--- src/rtl/h80bus_arbiter_if.sv ---
// ---------------------------------------------------------------------------
// h80bus_arbiter_if
// Bundles the two requester ports, the shared memory port and the arbiter
// status outputs of the h80bus arbiter.
//
// Modports
//   master : the arbiter's view. It takes the requester requests and the
//            memory responses, and drives the memory port, the read data and
//            stalls back to the requesters, the grant vector and timeout_err.
//   slave  : the surrounding system's view (requesters plus memory), i.e. the
//            mirror image of master.
//
// Signals (N = 0,1)
//   mN_ce_n, mN_addr, mN_cmd, mN_wdata : requester N request, active-low ce_n
//   mN_rdata, mN_wait_n                : read data and active-low stall to N
//   s_ce_n, s_addr, s_cmd, s_wdata     : memory request
//   s_rdata, s_wait_n                  : memory read data and active-low stall
//   gnt                                : one-hot grant, bit N = N owns the bus
//   timeout_err                        : one-cycle watchdog abort pulse
// ---------------------------------------------------------------------------
interface h80bus_arbiter_if #(
    parameter int BUS_ADDR_WIDTH = 16,
    parameter int BUS_CMD_WIDTH  = 3,
    parameter int BUS_DATA_WIDTH = 16
);
    logic                      m0_ce_n;
    logic [BUS_ADDR_WIDTH-1:0] m0_addr;
    logic [BUS_CMD_WIDTH-1:0]  m0_cmd;
    logic [BUS_DATA_WIDTH-1:0] m0_wdata;
    logic [BUS_DATA_WIDTH-1:0] m0_rdata;
    logic                      m0_wait_n;

    logic                      m1_ce_n;
    logic [BUS_ADDR_WIDTH-1:0] m1_addr;
    logic [BUS_CMD_WIDTH-1:0]  m1_cmd;
    logic [BUS_DATA_WIDTH-1:0] m1_wdata;
    logic [BUS_DATA_WIDTH-1:0] m1_rdata;
    logic                      m1_wait_n;

    logic                      s_ce_n;
    logic [BUS_ADDR_WIDTH-1:0] s_addr;
    logic [BUS_CMD_WIDTH-1:0]  s_cmd;
    logic [BUS_DATA_WIDTH-1:0] s_wdata;
    logic [BUS_DATA_WIDTH-1:0] s_rdata;
    logic                      s_wait_n;

    logic [1:0]                gnt;
    logic                      timeout_err;

    modport master (
        input  m0_ce_n, m0_addr, m0_cmd, m0_wdata,
        input  m1_ce_n, m1_addr, m1_cmd, m1_wdata,
        input  s_rdata, s_wait_n,
        output m0_rdata, m0_wait_n,
        output m1_rdata, m1_wait_n,
        output s_ce_n, s_addr, s_cmd, s_wdata,
        output gnt, timeout_err
    );

    modport slave (
        output m0_ce_n, m0_addr, m0_cmd, m0_wdata,
        output m1_ce_n, m1_addr, m1_cmd, m1_wdata,
        output s_rdata, s_wait_n,
        input  m0_rdata, m0_wait_n,
        input  m1_rdata, m1_wait_n,
        input  s_ce_n, s_addr, s_cmd, s_wdata,
        input  gnt, timeout_err
    );
endinterface

--- src/rtl/h80bus_arbiter.sv ---
// ---------------------------------------------------------------------------
// h80bus_arbiter
// Two-requester round-robin arbiter in front of a single h80bus memory.
// The granted requester is connected combinationally to the memory port;
// the other requester is stalled for as long as it requests.
//
// Ports
//   clk      : sole clock, rising edge
//   reset_n  : asynchronous active-low reset
//   bus      : h80bus_arbiter_if.master (requesters, memory port, gnt,
//              timeout_err)
//
// Parameters
//   BUS_ADDR_WIDTH / BUS_CMD_WIDTH / BUS_DATA_WIDTH : bus field widths
//   TIMEOUT_CYCLES : stall-cycle limit for the optional watchdog
//
// Build option
//   H80BUS_ARB_WATCHDOG_EN : when defined, a watchdog forces completion of a
//   transaction whose memory stall has lasted TIMEOUT_CYCLES cycles and pulses
//   timeout_err. When undefined, timeout_err is tied low and a permanently
//   low s_wait_n stalls the bus indefinitely.
//
// States
//   IDLE | nobody owns the bus, memory port parked (ce_n high, fields zero)
//   GNT0 | requester 0 owns the bus
//   GNT1 | requester 1 owns the bus
// ---------------------------------------------------------------------------
module h80bus_arbiter #(
    parameter int BUS_ADDR_WIDTH = 16,
    parameter int BUS_CMD_WIDTH  = 3,
    parameter int BUS_DATA_WIDTH = 16,
    parameter int TIMEOUT_CYCLES = 255
) (
    input  logic             clk,
    input  logic             reset_n,
    h80bus_arbiter_if.master bus
);

    typedef enum logic [1:0] {
        IDLE = 2'd0,
        GNT0 = 2'd1,
        GNT1 = 2'd2
    } state_t;

    state_t r_state;
    state_t w_next;
    logic   r_lg;          // last requester granted; 1 after reset so 0 wins first tie

    logic   w_req0;
    logic   w_req1;
    logic   w_cur_req;     // owner is still requesting
    logic   w_other_req;   // the non-owner is requesting
    logic   w_timeout;
    logic   w_done;        // owner's transaction completes on this edge

    // Round-robin pick: a tie goes to the requester that was not granted last.
    function automatic state_t f_arbitrate(input logic req0, input logic req1,
                                           input logic lg);
        state_t pick;
        if (req0 && req1) begin
            pick = lg ? GNT0 : GNT1;
        end else if (req0) begin
            pick = GNT0;
        end else if (req1) begin
            pick = GNT1;
        end else begin
            pick = IDLE;
        end
        return pick;
    endfunction

    assign w_req0 = ~bus.m0_ce_n;
    assign w_req1 = ~bus.m1_ce_n;

    always_comb begin
        w_cur_req   = 1'b0;
        w_other_req = 1'b0;
        case (r_state)
            GNT0: begin
                w_cur_req   = w_req0;
                w_other_req = w_req1;
            end
            GNT1: begin
                w_cur_req   = w_req1;
                w_other_req = w_req0;
            end
            default: begin
                w_cur_req   = 1'b0;
                w_other_req = 1'b0;
            end
        endcase
    end

    // A timeout counts as a completion: the owner is released exactly as if
    // the memory had answered.
    assign w_done = w_cur_req & (bus.s_wait_n | w_timeout);

`ifdef H80BUS_ARB_WATCHDOG_EN
    localparam int WD_W = ($clog2(TIMEOUT_CYCLES + 1) > 8) ?
                          $clog2(TIMEOUT_CYCLES + 1) : 8;

    logic            w_stall;
    logic [WD_W-1:0] r_wd_cnt;

    // Counts consecutive owner cycles spent waiting on the memory. The cycle
    // in which the count has reached the limit is the forced-completion cycle.
    assign w_stall   = w_cur_req & ~bus.s_wait_n;
    assign w_timeout = w_stall && (r_wd_cnt == WD_W'(TIMEOUT_CYCLES));

    always_ff @(posedge clk or negedge reset_n) begin
        if (!reset_n) begin
            r_wd_cnt <= '0;
        end else if (w_stall && !w_timeout) begin
            r_wd_cnt <= r_wd_cnt + 1'b1;
        end else begin
            r_wd_cnt <= '0;
        end
    end
`else
    logic w_unused_timeout_cfg;

    assign w_timeout            = 1'b0;
    assign w_unused_timeout_cfg = (TIMEOUT_CYCLES == 0);
`endif

    // Next-state logic.
    always_comb begin
        w_next = r_state;
        case (r_state)
            IDLE: begin
                w_next = f_arbitrate(w_req0, w_req1, r_lg);
            end
            GNT0, GNT1: begin
                if (!w_cur_req) begin
                    // Owner withdrew before completing: re-arbitrate with the
                    // current owner counted as last granted.
                    w_next = f_arbitrate(w_req0, w_req1, (r_state == GNT1));
                end else if (w_done && w_other_req) begin
                    w_next = (r_state == GNT0) ? GNT1 : GNT0;
                end else begin
                    w_next = r_state;
                end
            end
            default: begin
                w_next = IDLE;
            end
        endcase
    end

    always_ff @(posedge clk or negedge reset_n) begin
        if (!reset_n) begin
            r_state <= IDLE;
            r_lg    <= 1'b1;
        end else begin
            r_state <= w_next;
            if (w_next == GNT0) begin
                r_lg <= 1'b0;
            end else if (w_next == GNT1) begin
                r_lg <= 1'b1;
            end
        end
    end

    assign bus.gnt         = {(r_state == GNT1), (r_state == GNT0)};
    assign bus.timeout_err = w_timeout;

    // Bus steering. A requester that is not the owner sees its own ce_n echoed
    // on wait_n, so it stalls only while it is actually asking.
    always_comb begin
        bus.s_ce_n    = 1'b1;
        bus.s_addr    = '0;
        bus.s_cmd     = '0;
        bus.s_wdata   = '0;
        bus.m0_rdata  = '0;
        bus.m1_rdata  = '0;
        bus.m0_wait_n = bus.m0_ce_n;
        bus.m1_wait_n = bus.m1_ce_n;
        case (r_state)
            GNT0: begin
                bus.s_ce_n    = bus.m0_ce_n;
                bus.s_addr    = bus.m0_addr;
                bus.s_cmd     = bus.m0_cmd;
                bus.s_wdata   = bus.m0_wdata;
                bus.m0_wait_n = bus.s_wait_n | w_timeout;
                bus.m0_rdata  = w_timeout ? '0 : bus.s_rdata;
            end
            GNT1: begin
                bus.s_ce_n    = bus.m1_ce_n;
                bus.s_addr    = bus.m1_addr;
                bus.s_cmd     = bus.m1_cmd;
                bus.s_wdata   = bus.m1_wdata;
                bus.m1_wait_n = bus.s_wait_n | w_timeout;
                bus.m1_rdata  = w_timeout ? '0 : bus.s_rdata;
            end
            default: begin
                bus.s_ce_n = 1'b1;
            end
        endcase
    end

endmodule

--- src/flat_wrapper.sv ---
// flat-port wrapper written by rule: the top's interface ports become plain ports
module h80bus_arbiter_flat 
#(
    parameter int BUS_ADDR_WIDTH = 16,
    parameter int BUS_CMD_WIDTH  = 3,
    parameter int BUS_DATA_WIDTH = 16,
    parameter int TIMEOUT_CYCLES = 255
)
  (clk, reset_n, bus_m0_ce_n, bus_m0_addr, bus_m0_cmd, bus_m0_wdata, bus_m1_ce_n, bus_m1_addr, bus_m1_cmd, bus_m1_wdata, bus_s_rdata, bus_s_wait_n, bus_m0_rdata, bus_m0_wait_n, bus_m1_rdata, bus_m1_wait_n, bus_s_ce_n, bus_s_addr, bus_s_cmd, bus_s_wdata, bus_gnt, bus_timeout_err);
  h80bus_arbiter_if #(.BUS_ADDR_WIDTH(BUS_ADDR_WIDTH), .BUS_CMD_WIDTH(BUS_CMD_WIDTH), .BUS_DATA_WIDTH(BUS_DATA_WIDTH)) bus_i ();
  input  logic clk;
  input  logic reset_n;
  input wire logic [$bits(bus_i.m0_ce_n)-1:0] bus_m0_ce_n;
  input wire logic [$bits(bus_i.m0_addr)-1:0] bus_m0_addr;
  input wire logic [$bits(bus_i.m0_cmd)-1:0] bus_m0_cmd;
  input wire logic [$bits(bus_i.m0_wdata)-1:0] bus_m0_wdata;
  input wire logic [$bits(bus_i.m1_ce_n)-1:0] bus_m1_ce_n;
  input wire logic [$bits(bus_i.m1_addr)-1:0] bus_m1_addr;
  input wire logic [$bits(bus_i.m1_cmd)-1:0] bus_m1_cmd;
  input wire logic [$bits(bus_i.m1_wdata)-1:0] bus_m1_wdata;
  input wire logic [$bits(bus_i.s_rdata)-1:0] bus_s_rdata;
  input wire logic [$bits(bus_i.s_wait_n)-1:0] bus_s_wait_n;
  output wire logic [$bits(bus_i.m0_rdata)-1:0] bus_m0_rdata;
  output wire logic [$bits(bus_i.m0_wait_n)-1:0] bus_m0_wait_n;
  output wire logic [$bits(bus_i.m1_rdata)-1:0] bus_m1_rdata;
  output wire logic [$bits(bus_i.m1_wait_n)-1:0] bus_m1_wait_n;
  output wire logic [$bits(bus_i.s_ce_n)-1:0] bus_s_ce_n;
  output wire logic [$bits(bus_i.s_addr)-1:0] bus_s_addr;
  output wire logic [$bits(bus_i.s_cmd)-1:0] bus_s_cmd;
  output wire logic [$bits(bus_i.s_wdata)-1:0] bus_s_wdata;
  output wire logic [$bits(bus_i.gnt)-1:0] bus_gnt;
  output wire logic [$bits(bus_i.timeout_err)-1:0] bus_timeout_err;
  assign bus_i.m0_ce_n = bus_m0_ce_n;
  assign bus_i.m0_addr = bus_m0_addr;
  assign bus_i.m0_cmd = bus_m0_cmd;
  assign bus_i.m0_wdata = bus_m0_wdata;
  assign bus_i.m1_ce_n = bus_m1_ce_n;
  assign bus_i.m1_addr = bus_m1_addr;
  assign bus_i.m1_cmd = bus_m1_cmd;
  assign bus_i.m1_wdata = bus_m1_wdata;
  assign bus_i.s_rdata = bus_s_rdata;
  assign bus_i.s_wait_n = bus_s_wait_n;
  assign bus_m0_rdata = bus_i.m0_rdata;
  assign bus_m0_wait_n = bus_i.m0_wait_n;
  assign bus_m1_rdata = bus_i.m1_rdata;
  assign bus_m1_wait_n = bus_i.m1_wait_n;
  assign bus_s_ce_n = bus_i.s_ce_n;
  assign bus_s_addr = bus_i.s_addr;
  assign bus_s_cmd = bus_i.s_cmd;
  assign bus_s_wdata = bus_i.s_wdata;
  assign bus_gnt = bus_i.gnt;
  assign bus_timeout_err = bus_i.timeout_err;
  h80bus_arbiter #(.BUS_ADDR_WIDTH(BUS_ADDR_WIDTH), .BUS_CMD_WIDTH(BUS_CMD_WIDTH), .BUS_DATA_WIDTH(BUS_DATA_WIDTH), .TIMEOUT_CYCLES(TIMEOUT_CYCLES)) u_core (.clk(clk), .reset_n(reset_n), .bus(bus_i));
endmodule
--- config.mk ---
export PLATFORM = ihp-sg13g2
export DESIGN_NAME = h80bus_arbiter_flat
export DESIGN_NICKNAME = d
export VERILOG_FILES = /design/src/rtl/h80bus_arbiter_if.sv /design/src/rtl/h80bus_arbiter.sv /design/src/flat_wrapper.sv
export SDC_FILE = /design/constraint.sdc
export NUM_CORES = 1
export LEC_CHECK = 0
export BUFFER_PORTS_ARGS = -buffer_cell sg13g2_buf_2
export CORE_UTILIZATION = 32
export DETAILED_ROUTE_END_ITERATION = 7
export PLACE_DENSITY = 0.82
export SYNTH_ARGS = -nofsm -noshare
export SYNTH_HDL_FRONTEND = slang
export SYNTH_SLANG_ARGS = --single-unit
export TNS_END_PERCENT = 100
--- constraint.sdc ---
create_clock -name clk -period 1.75 [get_ports clk]
set_input_delay 0.0875 -clock clk [delete_from_list [all_inputs] [get_ports clk]]
set_output_delay 0.0875 -clock clk [all_outputs]
set_load 0.02 [all_outputs]
== After elaboration in Yosys (flattened, before gate mapping) ==
Cells that the tools add are included.

* Register bits: 3
* Input port bits: 91
* Word-level logic and storage cells: 36

* Eq/ne operators: 4
* Muxes and demuxes: 22
* Bitwise gates (word level): 3
* Reductions and logical operators: 5

{| class="wikitable"
|+ Operators by type and width
! kind !! number
|-
| 16-bit one-hot mux with 2 select lines || 2
|-
| 16-bit 2-to-1 mux || 2
|-
| 2-bit 2-to-1 mux || 9
|-
| 1-bit one-hot mux with 2 select lines || 3
|-
| 3-bit one-hot mux with 2 select lines || 1
|-
| 2-bit by 1-bit equality test with 1-bit output, second input constant || 2
|-
| 2-bit equality test, second input constant || 2
|-
| 1-bit 2-to-1 mux || 4
|-
| 2-bit one-hot mux with 2 select lines || 1
|-
| 1-bit logical AND || 2
|-
| 2-bit logical NOT || 1
|-
| 1-bit NOT || 2
|-
| 2-bit nonzero test || 1
|-
| 2-bit OR reduction || 1
|-
| 1-bit bitwise AND || 1
|}

== Longest topological paths before layout ==
Gate-level depths: netlist of run 1.

* Depth after elaboration: 10
* Depth in mapped cells: 5
* Mapped depth without buffers: 3

== Worst setup path before layout of run 1 ==
Ideal clock, no wire load.

* Path kind: register to output
* Start point: register u_core.r_state[0]
* End point: output port bus_s_ce_n
* Data arrival time: 0.713 ns
* Data required time: 1.662 ns
* Path slack: 0.950 ns
* Stages on the path, launching flop included: 5
* Cell sequence: dfrbpq_1 -> nor2b_2 -> buf_8 -> buf_8 -> a22oi_1

* Word-level cells in the longest chain between the ends: 2
* Elaborated cells on any way between the ends: 3
* Those cells by class: 2 x eq/ne; 1 x mux

{| class="wikitable"
|+ Ends and longest elaborated chain
! item !! line !! RTL
|-
| start: declaration || h80bus_arbiter.sv:45 || <nowiki>state_t r_state;</nowiki>
|-
| start signal: assignment || h80bus_arbiter.sv:155 || <nowiki>r_state <= w_next;</nowiki>
|-
| 2-bit by 1-bit equality test with 1-bit output || - ||
|-
| via bus_gnt[0] || flat_wrapper.sv:31 || <nowiki>output wire logic [$bits(bus_i.gnt)-1:0] bus_gnt;</nowiki>
|-
| 1-bit one-hot mux with 2 select lines || h80bus_arbiter.sv:178 || <nowiki>case (r_state)</nowiki>
|-
| end: declaration || flat_wrapper.sv:27 || <nowiki>output wire logic [$bits(bus_i.s_ce_n)-1:0] bus_s_ce_n;</nowiki>
|}

The timed path passes the listed nets, and every way through them passes these cells.

== Worst setup path in the final report of run 1 ==
* Start point: register u_core.r_state[0]
* End point: output port bus_s_addr[6]

* Word-level cells in the longest chain between the ends: 2
* Elaborated cells on any way between the ends: 3
* Those cells by class: 2 x eq/ne; 1 x mux

{| class="wikitable"
|+ Ends and longest elaborated chain
! item !! line !! RTL
|-
| 2-bit equality test or 2-bit by 1-bit equality test with 1-bit output (tied branches) || h80bus_arbiter.sv:178 ||
|-
| 16-bit one-hot mux with 2 select lines * || h80bus_arbiter.sv:178 ||
|-
| end: declaration || flat_wrapper.sv:28 || <nowiki>output wire logic [$bits(bus_i.s_addr)-1:0] bus_s_addr;</nowiki>
|}

Every way passes the cells marked *; elsewhere a longest branch is shown, timed or not.

==> results of run 1 <==
[critical path, delay by kind of cell (launching register included)]
family / cells / cell delay (ps)
AOI/OAI and AO/OA: 1 / 100
buffers and inverters: 5 / 650
DFF: 1 / 220
and+or+nand+nor: 1 / 170
[cell usage after synthesis]
| master | number | share of area (%) |
|---|---|---|
| buf_1 | 1 | 0.44 |
| buf_8 | 9 | 13 |
| tielo | 1 | 0.44 |
| a22oi_1 | 36 | 24 |
| buf_16 | 3 | 8.2 |
| nand4_1 | 1 | 0.66 |
| mux2_2 | 1 | 1.2 |
| nand3_1 | 1 | 0.55 |
| o21ai_1 | 5 | 2.7 |
| nor2_1 | 1 | 0.44 |
| nor2b_2 | 2 | 1.5 |
| or4_1 | 1 | 0.88 |
| nand2_1 | 1 | 0.44 |
| a221oi_1 | 2 | 1.8 |
| or3_1 | 1 | 0.77 |
| and2_1 | 34 | 19 |
| dfrbpq_1 | 3 | 8.9 |
| a21o_1 | 2 | 1.5 |
| nor2b_1 | 1 | 0.55 |
| nand2_2 | 1 | 0.66 |
| or3_2 | 1 | 0.88 |
| inv_1 | 38 | 12 |
[report_power, final]
part	switching, mW	internal, mW	total, mW
combinational	0.301	0.240	0.541
clock	0.0236	0.0638	0.0876
sequential	0.00795	0.107	0.115
[sequential cells by signal, indices dropped and copies added, names as in the netlist]
name,flops
u_core.r_lg,1
u_core.r_state,2
[final cells by class]
cell class	count	area (um2)	share of cell area, %
Sequential cell	3	147	4.94
Tie cell	1	7.26	0.244
Inverter	38	207	6.96
Timing Repair Buffer	183	1620	54.5
Multi-Input combinational cell	91	942	31.7
Clock inverter	1	5.44	0.183
Clock buffer	3	43.5	1.46
[cells by family (layout without fill, tap and decap cells)]
group / after synthesis / after routing
buffers and inverters: 51 / 225
AO/OA/AOI/OAI: 45 / 45
AND/OR/NAND/NOR: 45 / 45
flip-flops: 3 / 3
other: 1 / 1
multiplexers: 1 / 1
[per-stage QoR]
stage	setup slack, ps	instance area, um2	hold slack, ps	cells
after floorplan	950	1660	143	146
after global placement	567	2920	242	316
after detailed placement	520	2920	235	316
after CTS	356	2970	82.0	320
after global routing	205	2970	90.4	320
final	363	2970	80.1	320
[metal layers]
layer | up-vias | global-route usage [%] | wire [um]
Metal3 | 18 | 13.5 | 3270
Metal2 | 613 | 22.4 | 4170
Metal1 | 830 | - | -
Metal4 | 0 | 0 | 52
Metal5 | - | 0 | 0
[worst max path at each step]
stage	from	end
after global routing	u_core.r_state[0]	bus_s_wdata[6]
after global placement	u_core.r_state[0]	bus_s_addr[2]
after floorplan	u_core.r_state[0]	bus_s_ce_n
after CTS	u_core.r_state[0]	bus_s_addr[2]
final	u_core.r_state[0]	bus_s_addr[6]
after detailed placement	u_core.r_state[0]	bus_s_addr[2]
==> impl_metrics.ini, run 1 <==
[sta]
final.min_clock_period_ps = 1390
rsz0062_at_grt = no
slew_headroom_pct = 93.5
setup_viol = 0
slew_violations = 0
tightest_slew_ps = 163
drv_fanout = 0
skew_ps = 0.377
fin_setup_tns_ps = 0
fin_crit_sh_pct = 79.3
final-hold-violation-count = 0
fmax_mhz = 721

[route]
wirelength_um = 7490
num_vias = 1461
via_per_inst = 4.57
first_pass_iters = 4
dr.first_iter.drc_count = 82
drcViolationCount = 0
wl_per_cell_um = 23.4
ant_nets = 0

[clock_tree]
cts_tree = done
clk_pin_slew_worst_paths_ps = 30
clock_path_buffers = 2
post-cts-setup-buffers = 0
cts_made_buffers = 3
clock_latency_ps = 150
holdBufCountCts = 0
root_buffer = buf_4
cts.sinks = 3
htree_num_levels = 1
cts_resized = 0

[final_layout]
antennaDiodeCount = 0
fillCellCount = 282
area_delta_synth_final_pct = 79.3
layout_commonest_cell = buf_2
nNetsFinal = 412
mostFrequentLayoutCells = buf_2, inv_1, a22oi_1, and2_1, buf_1
drive_above_1_share_pct = 53.1
fin_util_pct = 61.1

[setup_path]
crit_path_frequent_cell = buf_1
reg2reg_from = u_core.r_state[0]
end_kind = primary output
reg2regPathDepth = 4
crit_path_top_delay_cell = dfrbpq_1
r2r-end = u_core.r_state[1]
cp_max_fo = 8
reg2reg_slack_ps = 960
worst_setup_path_start_kind = flip-flop
crit_type = reg2out
arrival_ps = 1300
worstPathRequired_ps = 1660
cp_cell_sequence = buf_1, nor2b_2, buf_1, buf_1, a22oi_1, inv_1, buf_2
slowest_delay_ps = 220

[die]
initial_core_util_pct = 34.1
ios = 164
die_x_um = 107
nWellTaps = 0
die_h_um = 107
core-area_um2 = 4870
dieArea_um2 = 11400
core.rowCount = 18

[yosys]
synth_compound_area_share_pct = 29.6
synth_comb_area_leader = buffers and inverters
syn-mean-instance-area_um2 = 11.4
muxShareOfSynthArea_pct = 1.20
synth-simple-area-share_pct = 26.0
yosysWarnings = 1
ys_seq_area_share_pct = 8.87
synth.distinct_cells = 22
syn-num-nets = 237
synth_xor_area_share_pct = 0
ys_ff_latch = 3
syn_inst = 146
syn_area_um2 = 1660

[min_path]
hold_class = in2reg
hold_start = bus_m0_ce_n
min_to = u_core.r_state[0]
hold_path_depth = 2

[global_route]
antenna_found_initial = 0
grt_max_degree = 9
grt_pass1_wl_um = 10700
grt_overflow = 0
grt_use_total_pct = 8.68
grt_pass1_vias = 1476

[place]
gp_congestion = 0.621
hpwl_um = 6770
port_buffers = 162

[run_status]
status = complete, no violations

[pwr]
ir_drop_mv = 1.69
p_leak_nw = 142
powerDensity_nw_per_um2 = 250
total_power_mw = 0.744

[run]
drv_cap = 0
Note: power is estimated with default switching activity, not from simulation.
==> inputs of run 2 (changes only) <==
- clock period: 1.75 -> 1.3 ns (I/O delays scaled with it)
==> impl_metrics.ini, run 2 (same netlist as run 1, synthesis figures left out) <==
[run_status]
status = complete, no violations

[setup_path]
crit_type = reg2out
arrival_ps = 1100
crit_path_top_delay_cell = nor2b_2
worstPathRequired_ps = 1240
worst_setup_path_start_kind = flip-flop
critPathLaunch = u_core.r_state[0]
cp_max_fo = 8
crit_buf_inv = 4
cp_cell_sequence = nor2b_2, buf_8, buf_1, a22oi_1, inv_1, buf_2
crit_family = buffers and inverters
reg2reg_from = u_core.r_state[0]
slowest_delay_ps = 210
end_kind = primary output

[clock_tree]
clock_latency_ps = 150
clk_pin_slew_worst_paths_ps = 30
cts_made_buffers = 3
root_buffer = buf_4
clock_path_buffers = 2
holdBufCountCts = 0
cts_resized = 0
cts.sinks = 3
htree_num_levels = 1
post-cts-setup-buffers = 0
cts_tree = done

[die]
nWellTaps = 0
die_h_um = 107
dieArea_um2 = 11400
core-area_um2 = 4870
core.rowCount = 18
die_x_um = 107
initial_core_util_pct = 34.1
ios = 164

[final_layout]
top_regs = u_core.r_state x2, u_core.r_lg x1
area_delta_synth_final_pct = 81.4
mostFrequentLayoutCells = buf_2, inv_1, a22oi_1, and2_1, buf_1
antennaDiodeCount = 0
regMostFlops = u_core.r_state
layout_commonest_cell = buf_2
drive_above_1_share_pct = 53.7
stdcell_area_um2 = 3010
nNetsFinal = 414
largest_register_ffs = 2

[sta]
drv_fanout = 0
fin_crit_sh_pct = 89.4
skew_ps = 0.156
fin_setup_tns_ps = 0
slew_headroom_pct = 93.0
final.min_clock_period_ps = 1160
setup_viol = 0
fmax_mhz = 860
tightest_slew_ps = 175
final-hold-violation-count = 0
rsz0062_at_grt = no
slew_violations = 0
hold_ws_ps = 60.6
worst_slack_ps = 137

[route]
ant_nets = 0
first_pass_iters = 4
num_vias = 1478
wl_per_cell_um = 23.8
via_per_inst = 4.59
dr.first_iter.drc_count = 82
wl_metal2_um = 4230
drcViolationCount = 0
wirelength_um = 7680
metal3_length_um = 3310
dr_wl_metal4_um = 139

[pwr]
p_leak_nw = 140
internal-power_mw = 0.564
switching_power_mw = 0.449
seqPwrFrac_pct = 15.2
powerDensity_nw_per_um2 = 337
p_clk_share_pct = 11.4
p_sw_share_pct = 44.3
ir_drop_mv = 4.77
total_power_mw = 1.01
p_comb_share_pct = 73.4

[min_path]
hold_class = in2reg
hold_start = bus_m0_ce_n

[place]
dp_slack_ps = 284
gp_congestion = 0.640
placed_cell_area_um2 = 2960
port_buffers = 162
hpwl_um = 6940

[global_route]
grt_use_total_pct = 8.96
grt_max_degree = 9
grt_pass1_vias = 1558
grt_pass1_wl_um = 11100
grt_overflow = 0
antenna_found_initial = 0

[run]
drv_cap = 0
run 2: cell count changes in the layout (fill, tap and decap cells not counted):
cell / delta
buf_2: +2
buf_1: -1
buf_8: +1
run 2: power by group through the flow:
stage          clock [mW]  sequential [mW]  combinational, mW
6_report            0.115            0.154              0.744
5_1_grt             0.130            0.155              0.807
4_1_cts             0.118            0.154              0.747
3_5_place_dp            0            0.155              0.745
3_3_place_gp            0            0.155              0.734
2_1_floorplan           0            0.158              0.502
run 2: through the flow:
step           util, %  instances
6_report          61.8        322
5_1_grt           61.8        322
4_1_cts           61.8        322
3_5_place_dp      60.8        318
3_3_place_gp      60.8        318
2_1_floorplan        -        146
run 2: metal layers:
layer | up-vias | part of all wire (%) | global-route usage (%)
Metal1 | 834 | - | -
Metal2 | 620 | 55 | 23.0
Metal3 | 24 | 43 | 14.0
Metal4 | 0 | 1.8 | 0
Metal5 | - | 0 | 0
run 2: cell type report:
cell class	instances	area, um2
Multi-Input combinational cell	91	942
Clock buffer	3	43.5
Sequential cell	3	147
Inverter	38	207
Timing Repair Buffer	185	1660
Fill cell	278	1860
Tie cell	1	7.26
Clock inverter	1	5.44
run 2: final timing paths:
check | cells after the start | endpoint | slack, ps
min in group asynchronous | 1 | u_core.r_lg | 100
max in group asynchronous | 1 | u_core.r_state[1] | 1180
worst min-delay path | 2 | u_core.r_state[0] | 60
worst max-delay path | 6 | bus_s_addr[9] | 140
worst max register to register | 4 | u_core.r_state[0] | 510
worst min register to register | 2 | u_core.r_lg | 380
